$ cat src/rtl/intra_pred_plane_pe.sv
// Plane-mode 4x4 prediction engine: one predicted row per enabled cycle from seed/b/c gradients.
// Optional block checksum output is enabled by defining INTRA_PLANE_CHECKSUM_EN.
module intra_pred_plane_pe #(
    parameter int PIX_W = 8,
    parameter int ACC_W = 17
) (
    input  logic               clk,
    input  logic               rst_n,
    input  logic               ena,
    input  logic               start,
    input  logic [4:0]         blk4x4_counter,
    input  logic [14:0]        seed,
    input  logic [11:0]        b,
    input  logic [11:0]        c,
    output logic               busy,
    output logic               row_valid,
    output logic [1:0]         row_idx,
    output logic [4*PIX_W-1:0] pred_row,
    output logic               done,
    output logic [4:0]         blk_idx_out,
`ifdef INTRA_PLANE_CHECKSUM_EN
    output logic [11:0]        blk_checksum,
`endif
    output logic [14:0]        PE0_sum_reg,
    output logic [14:0]        PE3_sum_reg
);

    typedef enum logic {IDLE, ROW} state_t;

    localparam logic signed [ACC_W-1:0] ROUND   = ACC_W'(16);
    localparam logic signed [ACC_W-1:0] PIX_MAX = ACC_W'((1 << PIX_W) - 1);

    function automatic logic [PIX_W-1:0] clipPix(input logic signed [ACC_W-1:0] v);
        logic signed [ACC_W-1:0] s;
        s = (v + ROUND) >>> 5;
        if (s < 0)
            clipPix = '0;
        else if (s > PIX_MAX)
            clipPix = '1;
        else
            clipPix = s[PIX_W-1:0];
    endfunction

    state_t                   state_q, state_d;
    logic [1:0]               r_q, r_d;
    logic signed [ACC_W-1:0]  lane_q [4];
    logic signed [ACC_W-1:0]  lane_d [4];
    logic signed [ACC_W-1:0]  loadLane [4];
    logic signed [ACC_W-1:0]  emitLane [4];
    logic signed [ACC_W-1:0]  cStep_q, cStep_d;
    logic signed [ACC_W-1:0]  seedExt, bExt, cExt;
    logic [4:0]               blk_q, blk_d;
    logic                     rowValid_q, rowValid_d;
    logic                     done_q, done_d;
    logic [1:0]               rowIdx_q, rowIdx_d;
    logic [4*PIX_W-1:0]       predRow_q, predRow_d, emitRow;
    logic [14:0]              pe0_q, pe0_d, pe3_q, pe3_d;
    logic [11:0]              emitSum;
    logic                     lastRow, accept;
`ifdef INTRA_PLANE_CHECKSUM_EN
    logic [11:0]              csAcc_q, csAcc_d, cs_q, cs_d;
`endif

    // Lane seeds for a new block; 3b is formed as (b<<1)+b.
    always_comb begin
        seedExt     = ACC_W'(signed'(seed));
        bExt        = ACC_W'(signed'(b));
        cExt        = ACC_W'(signed'(c));
        loadLane[0] = seedExt;
        loadLane[1] = seedExt + bExt;
        loadLane[2] = seedExt + (bExt <<< 1);
        loadLane[3] = seedExt + (bExt <<< 1) + bExt;
    end

    assign lastRow = (state_q == ROW) && (r_q == 2'd3);
    assign accept  = ena && start && ((state_q == IDLE) || lastRow);

    // The row being registered comes from the fresh seeds on accept, otherwise from the running lanes.
    always_comb begin
        emitRow = '0;
        emitSum = '0;
        for (int x = 0; x < 4; x++) begin
            emitLane[x] = accept ? loadLane[x] : lane_q[x];
            emitRow[x*PIX_W +: PIX_W] = clipPix(emitLane[x]);
            emitSum = emitSum + 12'(clipPix(emitLane[x]));
        end
    end

    always_comb begin
        state_d    = state_q;
        r_d        = r_q;
        cStep_d    = cStep_q;
        blk_d      = blk_q;
        rowValid_d = rowValid_q;
        done_d     = done_q;
        rowIdx_d   = rowIdx_q;
        predRow_d  = predRow_q;
        pe0_d      = pe0_q;
        pe3_d      = pe3_q;
        for (int x = 0; x < 4; x++) lane_d[x] = lane_q[x];
`ifdef INTRA_PLANE_CHECKSUM_EN
        csAcc_d    = csAcc_q;
        cs_d       = cs_q;
`endif
        if (accept) begin
            state_d    = ROW;
            r_d        = 2'd0;
            cStep_d    = cExt;
            blk_d      = blk4x4_counter;
            rowValid_d = 1'b1;
            done_d     = 1'b0;
            rowIdx_d   = 2'd0;
            predRow_d  = emitRow;
            pe0_d      = loadLane[3][14:0];
            for (int x = 0; x < 4; x++) lane_d[x] = loadLane[x] + cExt;
`ifdef INTRA_PLANE_CHECKSUM_EN
            csAcc_d    = emitSum;
`endif
        end else if (ena && (state_q == ROW)) begin
            if (lastRow) begin
                state_d    = IDLE;
                rowValid_d = 1'b0;
                done_d     = 1'b0;
                rowIdx_d   = 2'd0;
            end else begin
                r_d       = r_q + 2'd1;
                rowIdx_d  = r_q + 2'd1;
                predRow_d = emitRow;
                for (int x = 0; x < 4; x++) lane_d[x] = lane_q[x] + cStep_q;
`ifdef INTRA_PLANE_CHECKSUM_EN
                csAcc_d   = csAcc_q + emitSum;
`endif
                if (r_q == 2'd2) begin
                    done_d = 1'b1;
                    pe3_d  = lane_q[0][14:0];
`ifdef INTRA_PLANE_CHECKSUM_EN
                    cs_d   = csAcc_q + emitSum;
`endif
                end
            end
        end
    end

    always_ff @(posedge clk or negedge rst_n) begin
        if (!rst_n) begin
            state_q    <= IDLE;
            r_q        <= '0;
            cStep_q    <= '0;
            blk_q      <= '0;
            rowValid_q <= 1'b0;
            done_q     <= 1'b0;
            rowIdx_q   <= '0;
            predRow_q  <= '0;
            pe0_q      <= '0;
            pe3_q      <= '0;
            for (int x = 0; x < 4; x++) lane_q[x] <= '0;
`ifdef INTRA_PLANE_CHECKSUM_EN
            csAcc_q    <= '0;
            cs_q       <= '0;
`endif
        end else begin
            state_q    <= state_d;
            r_q        <= r_d;
            cStep_q    <= cStep_d;
            blk_q      <= blk_d;
            rowValid_q <= rowValid_d;
            done_q     <= done_d;
            rowIdx_q   <= rowIdx_d;
            predRow_q  <= predRow_d;
            pe0_q      <= pe0_d;
            pe3_q      <= pe3_d;
            for (int x = 0; x < 4; x++) lane_q[x] <= lane_d[x];
`ifdef INTRA_PLANE_CHECKSUM_EN
            csAcc_q    <= csAcc_d;
            cs_q       <= cs_d;
`endif
        end
    end

    assign busy        = (state_q == ROW);
    assign row_valid   = rowValid_q;
    assign row_idx     = rowIdx_q;
    assign pred_row    = predRow_q;
    assign done        = done_q;
    assign blk_idx_out = blk_q;
    assign PE0_sum_reg = pe0_q;
    assign PE3_sum_reg = pe3_q;
`ifdef INTRA_PLANE_CHECKSUM_EN
    assign blk_checksum = cs_q;
`endif

endmodule

$ cat config.mk
export PLATFORM = asap7
export DESIGN_NAME = intra_pred_plane_pe
export DESIGN_NICKNAME = d
export VERILOG_FILES = /design/src/rtl/intra_pred_plane_pe.sv
export SDC_FILE = /design/constraint.sdc
export NUM_CORES = 1
export LEC_CHECK = 0
export BUFFER_PORTS_ARGS = -buffer_cell BUFx3_ASAP7_75t_R
export CAP_MARGIN = 20
export CORE_AREA = 1 1 23.8 24
export CORNER = BC
export CTS_BUF_LIST = BUFx16f_ASAP7_75t_R
export DETAILED_ROUTE_END_ITERATION = 7
export DIE_AREA = 0 0 24.8 25
export HOLD_SLACK_MARGIN = 5.0
export PLACE_DENSITY = 0.62
export SYNTH_ARGS = -nofsm -noshare
export SYNTH_HDL_FRONTEND = slang
export SYNTH_SLANG_ARGS = --single-unit
$ cat constraint.sdc
# times in ps, capacitances in fF
create_clock -name clk -period 1107 [get_ports clk]
set_input_delay 110.7 -clock clk [delete_from_list [all_inputs] [get_ports clk]]
set_output_delay 110.7 -clock clk [all_outputs]
set_load 1 [all_outputs]
## Word-level counts from Yosys, hierarchy flattened

Cells that the tools add are included.
W data, S select, Z words.

| word-level totals | value |
|---|---|
| logic and storage cells | 86 |
| output and inout bits | 72 |
| bits in registers | 153 |
| bits of input ports | 48 |

| operators by class | value |
|---|---|
| bitwise gates (word level) | 3 |
| order comparisons | 8 |
| $add $sub $neg | 16 |
| reductions and logical operators | 12 |
| equality and inequality tests | 3 |
| mux-type cells | 31 |

Operators with widths:

| kind | count |
|---|---|
| $mux W68 | 3 |
| $mux W32 | 3 |
| $add A17 B12 Y17 | 5 |
| $add A17 B6 Y17 const B | 4 |
| $mux W17 | 4 |
| $mux W8 | 8 |
| $add A16 B12 Y17 | 3 |
| $gt A12 B9 Y1 const B | 4 |
| $lt A12 B1 Y1 const B | 4 |
| $add A15 B12 Y16 | 2 |
| $add A15 B13 Y16 | 1 |
| $mux W2 | 6 |
| $mux W1 | 7 |
| $reduce_and A2 Y1 | 3 |
| $eq A2 B2 Y1 const B | 2 |
| $logic_and A1 B1 Y1 | 4 |
| $reduce_and A4 Y1 | 1 |
| $reduce_bool A2 Y1 | 2 |
| $not A1 Y1 | 3 |
| $reduce_bool A3 Y1 | 1 |
| $add A2 B1 Y2 const B | 1 |
| $ne A2 B1 Y1 const B | 1 |
| $logic_or A1 B1 Y1 | 1 |

## Depth between registers and ports, before layout

Gate-level depths: netlist (run 1).

| logic depth | value |
|---|---|
| depth after elaboration | 12 |
| depth in mapped cells | 23 |
| depth with buffers taken out | 22 |

## Least setup slack after synthesis (run 1)

Ideal clock, no wire load.

| timing | value |
|---|---|
| path type | input port to flip-flop |
| start | input seed[1] |
| end | register lane_q[50] (netlist name) |
| arrival time | 579.9 ps |
| slack | 512.4 ps |
| path buffers | 1 |
| stages | 22 |
| library setup time | 14.6 ps |
| required time | 1,092.4 ps |
| cells stage by stage | BUFx3 INVx1 FAx1 MAJx2 FAx1 INVx1 FAx1 INVx1 MAJx2 MAJx2 MAJx2 MAJx2 MAJx2 MAJx2 MAJx2 MAJx2 OR3x1 OA211x2 FAx1 MAJx2 AO32x1 OR3x1 |

| between the ends | value |
|---|---|
| cells in the longest elaborated chain, start to end | 3 |

Ends and longest elaborated chain:

| element | line | RTL |
|---|---|---|
| from (decl) | 12 | `input logic [14:0] seed,` |
| $add A15 B12 Y16 | 70 | `loadLane[1] = seedExt + bExt;` |
| $add A16 B12 Y17 | 115 | `for (int x = 0; x < 4; x++) lane_d[x] = loadLane[x] + cExt;` |
| $mux W68 | 105 | `if (accept) begin` |
| to (decl) | 46 | `logic signed [ACC_W-1:0] lane_q [4];` |

No other way between the ends.
A chain may end at the register's enable or synchronous reset.

## Worst setup path in the final report (run 1)

| timing | value |
|---|---|
| start | register r_q[1] |
| end | register predRow_q[10], in the netlist pred_row[10] |

| between the ends | value |
|---|---|
| cells in the longest elaborated chain, start to end | 12 |

Ends and longest elaborated chain:

| element | line | RTL |
|---|---|---|
| from (decl) | 45 | `logic [1:0] r_q, r_d;` |
| from (signal assigned) | 163 | `r_q <= r_d;` |
| $eq A2 B2 Y1 * | 75 | `assign lastRow = (state_q == ROW) && (r_q == 2'd3);` |
| $logic_and A1 B1 Y1 * | 75 |  |
| $logic_or A1 B1 Y1 | 76 | `assign accept = ena && start && ((state_q == IDLE) \|\| lastRow);` |
| $logic_and A1 B1 Y1 | 76 |  |
| $mux W17 | 83 | `emitLane[x] = accept ? loadLane[x] : lane_q[x];` |
| $add A17 B6 Y17 | n/a |  |
| $gt A12 B9 Y1 | n/a |  |
| $mux W8 | 38 | `else if (s > PIX_MAX)` |
| $mux W8 | n/a |  |
| $mux W32 | 120 | `if (lastRow) begin` |
| $mux W32 | 119 | `end else if (ena && (state_q == ROW)) begin` |
| $mux W32 | 105 |  |
| to (signal assigned) | 169 | `predRow_q <= predRow_d;` |
| to (decl) | 56 | `logic [4*PIX_W-1:0] predRow_q, predRow_d, emitRow;` |

Every way passes the cells marked *; elsewhere a longest branch is shown, timed or not. The select of a mux whose other input is x is not followed.

==> metrics, run 1 <==
status finished clean; Worst Tran Pin Value approximately 270 ps; slowest stage delay, CP between 80 and 90 ps; Max IR drop VDD a little under 0.002 V; post-cts resize count 0; multi-input logic area approximately 150 um2; MaxCap Viol Count 0; post-DP HPWL roughly 4.0 mm; gpl congestion 0.574; Clock Latency Late Sink between 50 and 60 ps; # port buffers ~120; CP dominant cell by count AND2x2; area grow syn2layout 8.28%; Distinct cells, synth between 40 and 50; crit path cell chain OR2x2 > AND2x2 > OR3x4 > BUFx3 > AND2x2 > INVx1 > OAI21x1 > OR3x1 > OR3x1 > OR4x1 > OR4x1 > OA211x2 > AND2x2 > AO221x1; Post-synth top cells INVx1, AO21x1, DFFASRHQNx1, XNOR2x2, BUFx2; CTS HTree Levels 4; Reg area ~58 um2; power density cells approximately 8500 nW/um2; post-route ant nets 0; maximum root-to-sink buffer count 2; share of post-route cells with drive strength above 1 just under 40%; Max Clock Freq between 1500 and 2000 MHz; Worst Path Arrival about 680 ps; Final Cell Area 249 um2; FFs w/ async S/R, synth 100%; Worst Path Required approximately 1100 ps; post-synth top area cell DFFASRHQNx1; Die X 24.8 um; Synth Warn # 1; # DRC 0; unrepaired setup endpoints after global routing no; clk slew on worst S/H paths ~10 ps; Pins Over Slew Limit 0; vias per cell ~8.0; Total GRT Usage between 10% and 20%; Initial Util approximately 45%; Seq/Total Area, Yosys between 20% and 30%; post-route minimum period between 600 and 700 ps; CP Capture Type register; filler instances ~2.7k; vias 16.8k; Core Rows 84; largest cells by area after synthesis DFFASRHQNx1, XNOR2x2, MAJx2, AO21x1, XOR2x2; Final Hold Vio Count 0; Layout Nets about 2k; Max transition margin approximately 15%; vias in the first global route ~15k; postcts setup bufs 0; DP Cell Count about 2.1k; ys flop type DFFASRHQNx1; initial DRC count around 470; register bit total from synthesis around 150; cell count after synthesis 1,761; I/O pin cnt 120; max reg flops 68; Avg Inst Size Synth between 0.1 and 0.15 um2; post-synth top area share between 20% and 30%; CP max-delay cell OR3x4; # clock sinks 153; worst-path maximum fanout around 110; first-pass GRT wire length 8.17 mm; Setup crit start kind register; drt wl/cell 2.57 um; most frequent cell after synthesis INVx1; drt first pass iters 4; Die Height ~25 um; largest register by flop count lane_q; Detailed Route WL 5.40 mm; Hold Slack between 30 and 40 ps; Clock Skew 9.95 ps; Hold WC Path Type reg2reg; fin crit share between 50 and 60%; global route total overflow 0; Setup TNS 0 ps; Area after DPL ~240 um2; CTS root buffer BUFx16f; CTS tree built; Core ar. a little over 500 um2; Cell Count, Final, Fillers Out around 2.1k; Setup violations, final 0; synthesized area between 200 and 250 um2; Post-CTS Hold Buffers 0; largest net degree at the start of global routing around 120; Die ar. between 600 and 700 um2; Leak ~150 nW; CTS Buf Count 17; Diodes inserted 0; CP Class reg2reg
[stage by stage]
step	utilization (%)	worst slack [ps]	power (W)
6_report	48.4	465	0.00212
5_1_grt	48.4	454	0.00219
4_1_cts	48.4	482	0.00212
3_5_place_dp	47.1	465	0.00186
3_3_place_gp	47.1	464	0.00185
2_1_floorplan	-	512	0.00168
[area by class of cell]
class	instances	area share, %
flip-flops and latches	153	23.3
well taps	168	1.96
inverters	177	3.11
multi-input cells	1294	61.9
clock inverters	15	0.497
clock buffers	17	2.19
tie cells	153	2.68
repair buffers	124	4.40
[logic make-up (layout without fill, tap and decap cells)]
logic type | count (synthesis) | after routing | synth area share (%)
xor+xnor | 216 | 216 | 15.1
buf+inv | 313 | 333 | 7.81
flops | 153 | 153 | 25.2
other cells | 1 | 153 | 0.0190
fa+ha+maj | 157 | 157 | 9.93
simple gates | 404 | 404 | 16.0
compound gates | 517 | 517 | 26.0
[power breakdown]
group / leakage (nW) / switching [W] / internal (W)
Sequential: 17.8 / 0.000137 / 0.000355
Clock: 6.44 / 0.000106 / 0.000148
Combinational: 127 / 0.000623 / 0.000748
[layer usage]
metal | global-route usage (%) | up-vias | wire length, um
M7 | 0 | - | 0
M6 | 0 | 0 | 0
M5 | 1.98 | 3 | 93
M4 | 3.21 | 77 | 563
M3 | 20.3 | 917 | 2540
M2 | 26.3 | 9650 | 2200
M1 | - | 6144 | -
[worst max-delay path, delay by kind of cell, from the launching register on]
kind	cells	cell delay (ps)
AOI/OAI and AO/OA	3	66
DFF	1	76
and+or+nand+nor	9	340
buffers and inverters	2	84
[cells in the final DEF, fill, tap and decap left out, types with 3 or more instances in the layout]
cell type	instances
INVx1	177
AO21x1	157
DFFASRHQNx1	153
TIEHIx1	153
XNOR2x2	153
MAJx2	126
BUFx3	122
NOR2x1	88
OA21x2	85
AND2x2	71
NAND2x1	69
AND3x1	66
XOR2x2	60
OAI21x1	54
OR3x1	40
OR2x2	34
AO32x1	31
FAx1	31
AO22x1	30
AOI21x1	27
OA211x2	24
AO221x1	24
OA22x2	18
BUFx16f	17
AOI211x1	16
AOI22x1	16
OAI22x1	13
NOR3x1	10
AND4x1	10
INVx5	6
AO31x2	5
AOI221x1	4
OA31x2	4
OR4x1	4
INVx2	4
NAND3x1	3
INVx3	3
[worst paths after layout]
check                           slack (ps)                   start                          to  cells past startpoint
min in group asynchronous               58                   rst_n  PE0_sum_reg[1]$_DFFE_PN0P_                      1
worst max-delay path                   465      r_q[1]$_DFFE_PN0P_    pred_row[10]$_DFFE_PN0P_                     14
worst min-delay path                    38  lane_q[35]$_DFFE_PN0P_      lane_q[35]$_DFFE_PN0P_                      1
max in group asynchronous              900                   rst_n    pred_row[21]$_DFFE_PN0P_                      2
worst min register to register          38  lane_q[35]$_DFFE_PN0P_      lane_q[35]$_DFFE_PN0P_                      1
worst max register to register         465      r_q[1]$_DFFE_PN0P_    pred_row[10]$_DFFE_PN0P_                     14
Power figures use the tool's default switching activity.
==> inputs of run 2 (changes only) <==
==> constraint.sdc (replaced) <==
# times in ps, capacitances in fF
create_clock -name clk -period 620 [get_ports clk]
set_input_delay 62 -clock clk [delete_from_list [all_inputs] [get_ports clk]]
set_output_delay 62 -clock clk [all_outputs]
set_load 1 [all_outputs]
==> run 2 against run 1 <==
Against the previous run: routed wire length increased by 0.26%; via count increased by 1.3%; sequential power is 77% higher; setup slack got worse by 380 ps; design area up 0.57%; global-route usage is essentially flat; cell count grew 0.38%; register-to-register slack worse by 330 ps; total power grew 79%; clock skew decreased by 1.7 ps; non-clock buffer count rose by 9; clock-buffer cell count unchanged.
==> metrics, run 2 (same netlist as run 1, synthesis figures left out) <==
reg2reg end pred_row[13]$_DFFE_PN0P_; power density cells roughly 15,000 nW/um2; commonest cells after routing, fill and taps aside INVx1, AO21x1, DFFASRHQNx1, TIEHIx1, XNOR2x2; vias in the first global route between 10k and 15k; largest register by flop count lane_q; Setup violations, final 0; CP Class in2reg; Clock Latency Late Sink between 50 and 60 ps; CTS HTree Levels 4; vias approximately 17k; maximum root-to-sink buffer count 2; Setup crit start kind input pin; filler instances roughly 2.7k; Clock Skew roughly 8.3 ps; Initial Util around 45%; Worst Path Required between 600 and 700 ps; area grow syn2layout 8.90%; global route total overflow 0; CTS root buffer BUFx16f; Hold WC Path Type in2async; initial DRC count around 460; Worst Path Arrival 569 ps; # port buffers around 120; CTS tree built; Area after DPL around 240 um2; most common cell after layout, fill and taps aside INVx1; worst-path maximum fanout 9; gpl congestion around 0.59; Layout Nets between 2k and 2.5k; DP Cell Count between 2k and 2.5k; Final Cell Area 251 um2; I/O pin cnt 120; MaxCap Viol Count 0; post-cts resize count 0; Max transition margin around a third; Leak ~150 nW; status finished clean; Cell Count, Final, Fillers Out approximately 2.1k; clk slew on worst S/H paths roughly 11 ps; Pins Over Slew Limit 0; Total GRT Usage 10.6%; # clock sinks between 150 and 200; Max IR drop VDD around 0.0037 V; Die X 24.8 um; CTS Buf Count 17; r2r setup slk 131 ps; post-DP HPWL between 4 and 5 mm; Worst Tran Pin Value roughly 220 ps; CP Capture Type register; postcts setup bufs 0; vias per cell around 8.1; reg2reg path depth 12; # DRC 0; fin crit share 86.8%; Post-CTS Hold Buffers 0; max reg flops just under 70; Die ar. approximately 620 um2; Setup TNS 0 ps; post-route minimum period approximately 540 ps; unrepaired setup endpoints after global routing no; Final Hold Vio Count 0; Detailed Route WL around 5.4 mm; Core ar. 516 um2; Core Rows between 80 and 90; Die Height around 25 um; share of post-route cells with drive strength above 1 39.1%; Reg2Reg Launch Point row_valid$_DFFE_PN0P_; Max Clock Freq roughly 1900 MHz; drt wl/cell between 2 and 3 um; Diodes inserted 0; drt first pass iters 4; first-pass GRT wire length around 8 mm; post-route ant nets 0; largest net degree at the start of global routing 82
[run 2: cell types whose count changed in the layout (fill, tap and decap cells not counted), sizes merged]
cell,before,now
INV,192,189
BUF,141,150
CKINVDC,0,2
[run 2: area by class of cell]
type,instances,area [um2],share of cell area [%]
clock buffer,17,5.45,2.17
tap,168,4.90,1.95
clock inverter,14,1.63,0.651
inverter,177,7.74,3.09
multi-input combinational,1294,154,61.6
tie,153,6.69,2.67
sequential,153,58.0,23.1
timing repair buffer,133,12.0,4.78
[run 2: report_power, final]
group | switching (W) | internal [W] | total, W | leakage [nW]
registers | 0.000239 | 0.000634 | 0.000873 | 17.8
clock network | 0.000190 | 0.000264 | 0.000454 | 6.45
logic | 0.00112 | 0.00134 | 0.00246 | 128
total | 0.00155 | 0.00223 | 0.00378 | 152
[run 2: worst max path at each step]
stage / from / to / cells after the start
after global placement: b[0] / lane_q[16]$_DFFE_PN0P_ / 16
after floorplan: seed[1] / lane_q[50]$_DFFE_PN0P_ / 22
after detailed placement: seed[1] / lane_q[16]$_DFFE_PN0P_ / 16
after CTS: seed[1] / lane_q[16]$_DFFE_PN0P_ / 16
after global routing: seed[1] / lane_q[16]$_DFFE_PN0P_ / 16
final: seed[1] / lane_q[16]$_DFFE_PN0P_ / 16
[run 2: critical path, stage by stage]
cell	delay, ps
BUFx3	16
AND2x2	20
FAx1	77
FAx1	52
INVx1	16
FAx1	68
FAx1	50
FAx1	34
MAJx2	31
MAJx2	22
AOI221x1	15
OR4x1	20
AND2x2	21
AND4x1	23
OA31x2	24
OR3x1	12
[run 2: through the flow]
step	hold slack [ps]	power (W)	util, %	setup slack [ps]
2_1_floorplan	36.9	0.00300	-	74.1
3_3_place_gp	37.9	0.00330	47.2	45.8
3_5_place_dp	38.3	0.00332	47.3	40.9
4_1_cts	8.61	0.00378	48.6	91.1
5_1_grt	11.5	0.00391	48.6	69.2
6_report	10.9	0.00378	48.6	81.8
[run 2: layer usage]
layer	vias up	routed length (um)	GRT usage, %	share of wire [%]
M7	-	0	0	0
M6	0	0	0	0
M1	6160	-	-	-
M5	0	90	1.98	1.7
M4	83	547	2.63	10
M3	973	2520	20.3	47
M2	9785	2250	26.6	42
==> inputs of run 3 (changes only) <==
--- a/config.mk
+++ b/config.mk
@@ -7,13 +7,13 @@
 export LEC_CHECK = 0
 export BUFFER_PORTS_ARGS = -buffer_cell BUFx3_ASAP7_75t_R
 export CAP_MARGIN = 20
-export CORE_AREA = 1 1 23.8 24
+export CORE_AREA = 1 1 28.9 29.1
 export CORNER = BC
 export CTS_BUF_LIST = BUFx16f_ASAP7_75t_R
 export DETAILED_ROUTE_END_ITERATION = 7
-export DIE_AREA = 0 0 24.8 25
+export DIE_AREA = 0 0 29.9 30.1
 export HOLD_SLACK_MARGIN = 5.0
-export PLACE_DENSITY = 0.62
+export PLACE_DENSITY = 0.45
 export SYNTH_ARGS = -nofsm -noshare
 export SYNTH_HDL_FRONTEND = slang
 export SYNTH_SLANG_ARGS = --single-unit
==> run 3 against run 2 <==
Against the previous run: design area grew 0.95%; clock skew is 0.87 ps lower; clock power increased by 2%; sequential power is essentially flat; first-iteration DRC count decreased by 34%; via count decreased by 0.41%; setup slack improved by 1.9 ps; utilization fell by 16 points; non-clock buffer count did not move; sequential share of layout area decreased by 0.22 points; die area increased by 45%.
==> metrics, run 3 (same netlist as run 1, synthesis figures left out) <==
Crit path buffers/inverters 4; Setup crit start kind input pin; Max transition margin 38.8%; area grow syn2layout 9.94%; global route total overflow 0; Clock Latency Late Sink approximately 54 ps; post-route minimum period approximately 540 ps; Setup TNS 0 ps; Crit. Startpoint seed[1]; I/O pin cnt between 100 and 150; first-pass GRT wire length roughly 9.0 mm; reg2reg path depth 14; status finished clean; vias in the first global route roughly 15k; Leak between 150 and 200 nW; Top delay family on crit path adder cells; reg2reg end pred_row[21]$_DFFE_PN0P_; # port buffers about 120; unrepaired setup endpoints after global routing no; post-route ant nets 0; CP dominant cell by count MAJx2; # clock sinks between 150 and 200; # DRC 0; Post-CTS Hold Buffers 0; CTS HTree Levels 4; M4 Use GR 2.39%; Worst Path Required roughly 650 ps; slowest stage delay, CP 58 ps; Worst Tran Pin Value ~200 ps; Detailed Route WL 6.12 mm; maximum root-to-sink buffer count 2; postcts setup bufs 0; Core Rows 103; Die X 29.9 um; Clock Skew roughly 7.4 ps; Setup WS post-layout roughly 84 ps; r2r setup slk 127 ps; CP Capture Type register; Die ar. around 900 um2; Initial Util approximately 30%; clk slew on worst S/H paths between 9 and 10 ps; worst setup path endpoint lane_q[50]$_DFFE_PN0P_; largest net degree at the start of global routing between 60 and 70; commonest cells after routing, fill and taps aside INVx1, AO21x1, DFFASRHQNx1, TIEHIx1, XNOR2x2; max reg flops 68; drt first pass iters 4; Max IR drop VDD approximately 0.0047 V; initial DRC count 308; MaxCap Viol Count 0; CP max-delay cell FAx1; Die Height between 30 and 40 um; CTS tree built; worst-path maximum fanout 9; Worst Path Arrival about 570 ps; drt wl/cell 2.78 um; most common cell after layout, fill and taps aside INVx1; global routing's busiest layer M2; vias per cell around 7.7; fin crit share 86.5%; gpl congestion roughly 0.57; filler instances between 3k and 4k; worst slack, placed ~36 ps; Setup violations, final 0; vias approximately 17k; Layout Nets between 2k and 2.5k; CTS Buf Count 17; Hold WC Path Type in2async; post-DP HPWL 4.62 mm; Diodes inserted 0; Final Hold Vio Count 0; Max Clock Freq about 1900 MHz; Core ar. 775 um2; share of post-route cells with drive strength above 1 39.1%; Pins Over Slew Limit 0; Total GRT Usage 8.16%; crit path cell chain BUFx3 > INVx1 > FAx1 > MAJx2 > FAx1 > INVx1 > FAx1 > INVx1 > MAJx2 > MAJx2 > MAJx2 > MAJx2 > MAJx2 > MAJx2 > MAJx2 > MAJx2 > OR3x1 > OA211x2 > FAx1 > MAJx2 > AO32x1 > OR3x1; M3 Track Usage GR 15.3%; Reg2Reg Launch Point r_q[0]$_DFFE_PN0P_; CP Class in2reg; CTS root buffer BUFx16f; power density cells between 15,000 and 20,000 nW/um2; post-cts resize count 0; WP depth 22; routing usage on M2 20.3%; largest register by flop count lane_q
## run 3: worst min-delay path by stage
stage / endpoint / cells past startpoint
2_1_floorplan: row_idx[1]$_DFFE_PN0P_ / 1
3_3_place_gp: lane_q[35]$_DFFE_PN0P_ / 1
3_5_place_dp: lane_q[35]$_DFFE_PN0P_ / 1
4_1_cts: PE0_sum_reg[2]$_DFFE_PN0P_ / 1
5_1_grt: PE0_sum_reg[2]$_DFFE_PN0P_ / 1
6_report: PE0_sum_reg[2]$_DFFE_PN0P_ / 1
## run 3: cell type report
cell class / count / area [um2] / share of cell area (%)
Clock buffer: 17 / 5.45 / 2.15
Sequential cell: 153 / 58.0 / 22.9
Clock inverter: 15 / 1.46 / 0.576
Multi-Input combinational cell: 1294 / 154 / 61.0
Inverter: 177 / 7.74 / 3.06
Timing Repair Buffer: 133 / 11.9 / 4.71
Tie cell: 153 / 6.69 / 2.64
Tap cell: 258 / 7.52 / 2.97
## run 3: layer usage
layer  vias up  share of wire [%]  wire length (um)
M1        6159                  -                 -
M2        9950                 45              2740
M3         738                 45              2780
M4          84                7.3               448
M5           0                2.4               146
M6           0                  0                 0
M7           -                  0                 0
## run 3: worst register-to-register path, delay by kind of cell (launching register included)
| family | cells | stage delay [ps] |
|---|---|---|
| XOR/XNOR | 1 | 38 |
| AO/OA/AOI/OAI | 3 | 70 |
| buffers and inverters | 1 | 57 |
| flip-flops | 1 | 55 |
| AND/OR/NAND/NOR | 9 | 262 |
## run 3: power by group
group / internal (W) / leakage (nW) / switching (W) / total [W]
Sequential: 0.000634 / 17.8 / 0.000241 / 0.000875
Clock: 0.000265 / 6.45 / 0.000196 / 0.000461
Combinational: 0.00134 / 128 / 0.00113 / 0.00246
Total: 0.00223 / 152 / 0.00156 / 0.00380
## run 3: through the flow
| step | hold slack (ps) | util (%) | std cells | cell area, um2 | total power, W |
|---|---|---|---|---|---|
| 2_1_floorplan | 36.9 | - | 1913 | 237 | 0.00300 |
| 3_3_place_gp | 38.0 | 31.8 | 2168 | 246 | 0.00333 |
| 3_5_place_dp | 38.2 | 31.8 | 2168 | 246 | 0.00335 |
| 4_1_cts | 15.5 | 32.7 | 2200 | 253 | 0.00381 |
| 5_1_grt | 8.18 | 32.7 | 2200 | 253 | 0.00394 |
| 6_report | 11.1 | 32.7 | 2200 | 253 | 0.00380 |
